===== config.mk =====
export PLATFORM = ihp-sg13g2
export DESIGN_NAME = box_plot_arbiter
export DESIGN_NICKNAME = d
export VERILOG_FILES = /design/src/rtl/box_plot_arbiter.sv
export SDC_FILE = /design/constraint.sdc
export NUM_CORES = 1
export LEC_CHECK = 0
export BUFFER_PORTS_ARGS = -buffer_cell sg13g2_buf_2
export CORE_UTILIZATION = 40
export CTS_CLUSTER_DIAMETER = 120
export DETAILED_ROUTE_END_ITERATION = 12
export GPL_TIMING_DRIVEN = 0
export PLACE_DENSITY_LB_ADDON = 0.25
export REMOVE_ABC_BUFFERS = 1
export SYNTH_ARGS = -nofsm -noshare
export SYNTH_HDL_FRONTEND = slang
export SYNTH_SLANG_ARGS = --single-unit

===== constraint.sdc =====
create_clock -name clk -period 1.55 [get_ports clk]
set_clock_uncertainty 0.1 [all_clocks]
set_input_delay 0.155 -clock clk [delete_from_list [all_inputs] [get_ports clk]]
set_output_delay 0.155 -clock clk [all_outputs]
set_load 0.1 [all_outputs]

===== src/rtl/box_plot_arbiter.sv =====
`default_nettype none
// ============================================================================
//  Module      : box_plot_arbiter
//  Description : Round-robin arbiter sharing one VGA pixel-write port between
//                two box-drawing requesters. The winner's box origin and
//                colour are latched, a SIZE x SIZE raster fill is sequenced
//                onto the plot port with off-screen clipping, and a one-cycle
//                ack is returned when the box is complete.
//  Revision    : 1.0 - initial release
// ============================================================================
module box_plot_arbiter #(
    parameter int SIZE_LOG2 = 2,
    parameter int X_MAX     = 159,
    parameter int Y_MAX     = 119
) (
    input  logic       clk,
    input  logic       r_set,
    input  logic       req0,
    input  logic [7:0] x0,
    input  logic [6:0] y0,
    input  logic [2:0] c0,
    input  logic       erase0,
    input  logic       req1,
    input  logic [7:0] x1,
    input  logic [6:0] y1,
    input  logic [2:0] c1,
    input  logic       erase1,
    output logic [1:0] grant,
    output logic       ack0,
    output logic       ack1,
    output logic       busy,
    output logic [7:0] out_x,
    output logic [6:0] out_y,
    output logic [2:0] out_c,
    output logic       plot
);

    // Pixel counter spans one full box: {iy, ix}, ix in the low bits.
    localparam int              c_CNT_W    = 2 * SIZE_LOG2;
    localparam logic [c_CNT_W-1:0] c_CNT_LAST = {c_CNT_W{1'b1}};

    // Clip limits sized to the unclipped coordinate sums.
    localparam logic [8:0] c_X_MAX = 9'(X_MAX);
    localparam logic [7:0] c_Y_MAX = 8'(Y_MAX);

    // FSM encoding
    localparam logic [1:0] c_IDLE = 2'd0;
    localparam logic [1:0] c_DRAW = 2'd1;
    localparam logic [1:0] c_DONE = 2'd2;

    logic [1:0]         r_state;
    logic [1:0]         r_grant;
    logic               r_prio;     // 0: favour requester 0, 1: favour requester 1
    logic [c_CNT_W-1:0] r_cnt;
    logic [7:0]         r_bx;
    logic [6:0]         r_by;
    logic [2:0]         r_colour;

    logic               w_win0;
    logic               w_win1;
    logic               w_start;
    logic [SIZE_LOG2-1:0] w_ix;
    logic [SIZE_LOG2-1:0] w_iy;
    logic [8:0]         w_x9;
    logic [7:0]         w_y8;
    logic               w_on_screen;

    // Arbitration: a lone request wins outright; on contention the pointer decides.
    assign w_win0  = req0 & (~req1 | ~r_prio);
    assign w_win1  = req1 & (~req0 |  r_prio);
    assign w_start = (r_state == c_IDLE) & (w_win0 | w_win1);

    // State, grant ownership and round-robin pointer.
    always_ff @(posedge clk or negedge r_set) begin
        if (!r_set) begin
            r_state <= c_IDLE;
            r_grant <= 2'b00;
            r_prio  <= 1'b0;
        end else begin
            case (r_state)
                c_IDLE: begin
                    if (w_start) begin
                        r_state <= c_DRAW;
                        r_grant <= {w_win1, w_win0};
                    end
                end
                c_DRAW: begin
                    if (r_cnt == c_CNT_LAST) begin
                        r_state <= c_DONE;
                    end
                end
                c_DONE: begin
                    r_state <= c_IDLE;
                    r_grant <= 2'b00;
                    // Whoever was just served loses the next tie.
                    r_prio  <= r_grant[0];
                end
                default: begin
                    r_state <= c_IDLE;
                    r_grant <= 2'b00;
                end
            endcase
        end
    end

    // Capture the winner's box; erase forces black so the box is wiped.
    always_ff @(posedge clk or negedge r_set) begin
        if (!r_set) begin
            r_bx     <= 8'd0;
            r_by     <= 7'd0;
            r_colour <= 3'd0;
        end else if (w_start) begin
            if (w_win1) begin
                r_bx     <= x1;
                r_by     <= y1;
                r_colour <= erase1 ? 3'b000 : c1;
            end else begin
                r_bx     <= x0;
                r_by     <= y0;
                r_colour <= erase0 ? 3'b000 : c0;
            end
        end
    end

    // Raster pixel counter: cleared on grant, stepped once per DRAW cycle.
    always_ff @(posedge clk or negedge r_set) begin
        if (!r_set) begin
            r_cnt <= '0;
        end else if (w_start) begin
            r_cnt <= '0;
        end else if ((r_state == c_DRAW) && (r_cnt != c_CNT_LAST)) begin
            r_cnt <= r_cnt + 1'b1;
        end
    end

    // Pixel address is formed one bit wider than the port so the clip test
    // sees boxes that run off the right or bottom edge.
    assign w_ix        = r_cnt[SIZE_LOG2-1:0];
    assign w_iy        = r_cnt[c_CNT_W-1:SIZE_LOG2];
    assign w_x9        = {1'b0, r_bx} + {{(9 - SIZE_LOG2){1'b0}}, w_ix};
    assign w_y8        = {1'b0, r_by} + {{(8 - SIZE_LOG2){1'b0}}, w_iy};
    assign w_on_screen = (w_x9 <= c_X_MAX) && (w_y8 <= c_Y_MAX);

    // Pixel port decode from registered state only; quiet outside DRAW.
    always_comb begin
        out_x = 8'd0;
        out_y = 7'd0;
        out_c = 3'd0;
        plot  = 1'b0;
        if (r_state == c_DRAW) begin
            out_x = w_x9[7:0];
            out_y = w_y8[6:0];
            out_c = r_colour;
            plot  = w_on_screen;
        end
    end

    assign grant = r_grant;
    assign ack0  = (r_state == c_DONE) & r_grant[0];
    assign ack1  = (r_state == c_DONE) & r_grant[1];
    assign busy  = (r_state == c_DRAW) | (r_state == c_DONE);

endmodule
`default_nettype wire


==> results.py, run 1 <==
metrics = {
    "final_layout": {
        "utilization_pct": 52.5,
        "final_cell_mix": "buf_2, mux2_1, dfrbpq_1",
        "layout.nets": 315,
        "n_antenna_cell": 0,
        "final_common_cell": "buf_2",
        "instances_no_fill": 272,
        "areaGrowthSynthToFinish_pct": 26.5,
        "drive_above_1_share_pct": 31.6,
    },
    "drt": {
        "dr.pass1.iters": 4,
        "viasPerCell": 5.57,
        "drc_errors": 0,
        "drtIter0Drc": 135,
        "totalWireLength_um": 6680,
        "ant_nets": 0,
        "num_vias": 1515,
        "wl_per_cell_um": 24.6,
    },
    "timing": {
        "tns_ps": 0,
        "finalMaxSlewViolations": 0,
        "hold_viol": 0,
        "drv_fanout": 0,
        "relSlewSlack_pct": 87.8,
        "rsz0062_at_grt": "true",
        "setup_viol": 0,
        "worst_slew_pin_slew_ps": 306,
        "fin_crit_ps": 1480,
        "max_freq_mhz": 677,
        "min_period_over_period_pct": 95.2,
        "hold_slack_ps": 123,
    },
    "clock_tree": {
        "clkTransAtPathRegs_ps": 50,
        "numCtsBuffers": 5,
        "h-tree-depth": 2,
        "max-clock-path-buffers": 2,
        "hold_buffers": 0,
        "cts_tree": "done",
        "cts_root_buf": "buf_4",
        "clk_latency_ps": 190,
        "clkSinkCount": 27,
    },
    "global_routing": {
        "grt_overflow": 0,
        "grt_usage_pct": 5.97,
        "grt_pass1_vias": 1559,
        "grt_max_degree": 9,
        "antenna_found_initial": 0,
        "grt_pass1_wl_um": 10300,
    },
    "synth": {
        "synth_comb_area_leader": "simple AND/OR/NAND/NOR gates",
        "synthMuxAreaShare_pct": 21.0,
        "syn_inst": 188,
        "syn_area_mm2": 0.00320,
        "synthXorXnorAreaFrac_pct": 4.08,
        "ys_seq_elements": 27,
        "yosys.area.top_type_share_pct": 41.3,
        "avgSynthCellArea_um2": 17.0,
        "synth_seq_area_share_pct": 41.3,
        "yosys.area_share.simple_pct": 21.0,
        "synth_area_leaders": "dfrbpq_1, mux2_1, nor2_1, and2_1, a21oi_1",
        "synth_ff_type": "dfrbpq_1",
        "yosysTopAreaCell": "dfrbpq_1",
        "synth_compound_area_share_pct": 8.90,
        "yosysWarnings": 1,
        "ys_types": 29,
    },
    "critical_path": {
        "critPathTopFamily": "compound AO/OA/AOI/OAI gates",
        "critPathKind": "reg2out",
        "path_max_fanout": 6,
        "path_cells": "a21o_1, a22oi_1, nand3_1, a221oi_1, buf_8",
        "worstSetupEndpointType": "output pin",
        "crit_required_ps": 1290,
        "cp.arrival_ps": 1220,
        "startpoint_type": "register",
        "slowest_delay_ps": 210,
        "slowest_stage": "dfrbpq_2",
        "cp_num_buf_inv": 1,
    },
    "die": {
        "initial_core_util_pct": 41.5,
        "die_area_mm2": 0.0155,
        "die_w_um": 124,
        "io_pins": 66,
        "fp.dieH_um": 124,
        "taps": 0,
        "core_area_mm2": 0.00772,
        "num_rows": 23,
    },
    "place": {
        "gp_congestion": 0.536,
        "io_buffers": 65,
        "dp_hpwl_um": 5340,
        "dp.cells": 260,
    },
    "outcome": {
        "status": "completed",
    },
    "hold_path": {
        "min_path_type": "in2reg",
    },
    "run": {
        "drv_cap": 0,
    },
}
[final timing paths]
path,from,slack [ps],cells past startpoint,to
setup / recovery,r_cnt[0],70,5,plot
hold / removal,c0[1],120,4,r_colour[1]
setup reg to reg,r_prio,180,5,r_bx[5]
hold reg to reg,grant[1],210,2,grant[1]
max in group asynchronous,r_set,860,3,r_by[1]
min in group asynchronous,r_set,370,3,r_state[0]
[Yosys cell counts, types with 2 or more instances]
| master | number |
|---|---|
| mux2_1 | 37 |
| nor3_1 | 2 |
| nand2b_1 | 10 |
| a21o_1 | 3 |
| or3_2 | 2 |
| or3_1 | 2 |
| nand2_1 | 7 |
| nor2_1 | 19 |
| and2_1 | 14 |
| a22oi_1 | 3 |
| nand3_1 | 4 |
| buf_4 | 3 |
| a21oi_1 | 13 |
| nand4_1 | 2 |
| xnor2_1 | 8 |
| inv_1 | 5 |
| or2_1 | 3 |
| o21ai_1 | 9 |
| dfrbpq_1 | 27 |
| and3_1 | 4 |
| nor2b_1 | 2 |
| buf_1 | 2 |
[registers in the layout (all words and copies together) (netlist names)]
signal    cells
r_bx          8
r_by          7
r_cnt         4
r_colour      3
grant         2
r_state       2
r_prio        1
[stage by stage]
step           area, µm²  worst slack (ps)
2_1_floorplan       3110              -339
3_3_place_gp        3700              -418
4_1_cts             3940              7.26
5_1_grt             4050             -25.3
6_report            4050              73.8
3_5_place_dp        3800              22.2
[per-layer routing]
metal   vias to the layer above  wire, µm  part of all wire (%)  GRT usage, %
Metal1                      842         -                     -             -
Metal2                      650      3680                    55          15.7
Metal3                       23      2820                    42          9.00
Metal4                        0       178                   2.7             0
Metal5                        -         0                     0             0
[worst register-to-register path, stage by stage, from the launching register on]
cell	delay, ps
dfrbpq_1	200
o21ai_1	120
buf_1	290
buf_2	240
mux2_1	200
mux2_1	110
[cell families (layout without fill, tap and decap cells)]
group | Yosys count | in the layout
xor gates and xnor gates | 9 | 9
buffers and inverters | 12 | 96
AOI/OAI and AO/OA | 29 | 29
muxes | 37 | 37
DFF | 27 | 27
and+or+nand+nor | 74 | 74
[cell type report]
class                   instances  area, µm²
fillers                       448       3670
clock buffers                   5       72.6
flip-flops and latches         27       1330
inverters                       5       27.2
multi-input cells             149       1790
clock inverters                 1       5.44
repair buffers                 85        826
[what timing repair did]
action / CTS / global route
gates cloned: 0 / 0
endpoints found under the setup margin: 7 / 22
setup buffers: 1 / 5
resized for setup: 11 / 15
pin swaps: 2 / 4
Power of run 1 is not shown: default switching activity piles up to over one toggle a cycle in this logic, so the estimate is an artifact.
==> inputs of run 2 (changes only) <==
==> constraint.sdc (replaced) <==
create_clock -name clk -period 1.4 [get_ports clk]
set_clock_uncertainty 0.1 [all_clocks]
set_input_delay 0.14 -clock clk [delete_from_list [all_inputs] [get_ports clk]]
set_output_delay 0.14 -clock clk [all_outputs]
set_load 0.1 [all_outputs]
==> run 2 against run 1 <==
The flow now finishes with violations (negative setup slack). Sequential cell count unchanged. Via count increased by 3.2%. Global-route usage is 0.42 points higher. Die area unchanged. Routed wire length up 6.3%. Cell count is 4.4% higher. Worst setup slack got worse by 120 ps.
==> results.py, run 2 (synthesis gave the netlist of run 1 again) <==
metrics = {
    "outcome": {
        "status": "complete, but fails checks",
        "violations": "negative setup slack",
    },
    "global_routing": {
        "antenna_found_initial": 0,
        "grt_pass1_wl_um": 11000,
        "grt_overflow": 0,
        "grt_usage_pct": 6.40,
        "grt_pass1_vias": 1651,
        "grt_max_degree": 9,
    },
    "drt": {
        "ant_nets": 0,
        "wl_per_cell_um": 25.0,
        "num_vias": 1564,
        "drtIter0Drc": 136,
        "drc_errors": 0,
        "dr.pass1.iters": 4,
        "viasPerCell": 5.51,
        "totalWireLength_um": 7100,
    },
    "die": {
        "io_pins": 66,
        "die_w_um": 124,
        "core_area_mm2": 0.00772,
        "taps": 0,
        "num_rows": 23,
        "initial_core_util_pct": 41.5,
        "fp.dieH_um": 124,
        "die_area_mm2": 0.0155,
    },
    "final_layout": {
        "layout.nets": 327,
        "final_cell_mix": "buf_2, mux2_1, buf_1",
        "n_antenna_cell": 0,
        "final_common_cell": "buf_2",
        "areaGrowthSynthToFinish_pct": 33.6,
        "register_area_mm2": 0.00134,
        "reg_top3": "r_bx: 8 flops, r_by: 7 flops, r_cnt: 4 flops",
        "largest_register_ff_count": 8,
        "final_area_mm2": 0.00428,
        "top_register": "r_bx",
        "nFillCells": 435,
        "multi_input_area_mm2": 0.00180,
        "instances_no_fill": 284,
        "drive_above_1_share_pct": 35.2,
    },
    "hold_path": {
        "min_path_type": "in2reg",
    },
    "critical_path": {
        "startpoint_type": "register",
        "slowest_delay_ps": 210,
        "worstSetupEndpointType": "output pin",
        "slowest_stage": "a221oi_1",
        "path_max_fanout": 4,
        "critPathKind": "reg2out",
        "cp_num_buf_inv": 1,
        "cp.arrival_ps": 1200,
        "critPathTopFamily": "compound AO/OA/AOI/OAI gates",
        "crit_required_ps": 1160,
        "path_cells": "a21o_1, a22oi_1, nand3_1, a221oi_1, buf_8",
    },
    "place": {
        "io_buffers": 65,
        "placed_area_mm2": 0.00380,
        "dp_hpwl_um": 5340,
        "gp_congestion": 0.536,
        "dp.cells": 260,
    },
    "timing": {
        "drv_fanout": 0,
        "fin_ws_ps": -42.7,
        "fin_crit_ps": 1440,
        "max_freq_mhz": 693,
        "worst_slew_pin_slew_ps": 244,
        "hold_slack_ps": 102,
        "finalMaxSlewViolations": 0,
        "hold_viol": 0,
        "relSlewSlack_pct": 90.3,
        "min_period_over_period_pct": 103,
        "setup_viol": 4,
        "rsz0062_at_grt": "true",
        "tns_ps": -122,
    },
    "run": {
        "drv_cap": 0,
    },
    "clock_tree": {
        "hold_buffers": 0,
        "numCtsBuffers": 5,
        "clkSinkCount": 27,
        "cts_tree": "done",
        "cts_root_buf": "buf_4",
        "clk_latency_ps": 200,
        "clkTransAtPathRegs_ps": 50,
        "h-tree-depth": 2,
        "max-clock-path-buffers": 2,
    },
}
## run 2: final timing paths
check	start	endpoint	slack (ps)	cells past startpoint
min in group asynchronous	r_set	r_state[0]	330	3
max	r_bx[0]	plot	-40	5
max in group asynchronous	r_set	r_by[1]	750	3
min reg2reg	r_state[1]	grant[1]	190	1
max reg2reg	r_prio	r_bx[5]	160	5
min	c0[1]	r_colour[1]	100	4
## run 2: layer usage
layer | share of wire, % | wire length, µm | track usage, % | up-vias
Metal1 | - | - | - | 867
Metal2 | 57 | 4040 | 17.1 | 677
Metal3 | 41 | 2910 | 9.32 | 20
Metal4 | 2.1 | 149 | 0.182 | 0
Metal5 | 0 | 0 | 0 | -
## run 2: cell type report
type | count | area share [%]
clock buffers | 5 | 1.70
inverters | 5 | 0.636
flip-flops and latches | 27 | 31.4
repair buffers | 97 | 24.0
clock inverters | 1 | 0.127
multi-input cells | 149 | 42.1
## run 2: per-stage QoR
step | utilization, % | worst slack (ps)
2_1_floorplan | - | -474
3_3_place_gp | 47.9 | -553
3_5_place_dp | 49.2 | -113
4_1_cts | 54.3 | -34.0
5_1_grt | 55.4 | -135
6_report | 55.4 | -42.7
## run 2: worst register-to-register path, stage by stage (launching register included)
cell,delay (ps)
dfrbpq_1,200
o21ai_1,130
buf_2,200
buf_2,190
mux2_1,200
mux2_1,110
## run 2: repair_timing
action,4_1_cts,5_1_grt
setup buffers,15,3
endpoints found under the hold margin,0,0
setup endpoints to repair,25,23
resized for setup,42,13
pin swaps,8,6
Power of run 2 is left out for the same reason.
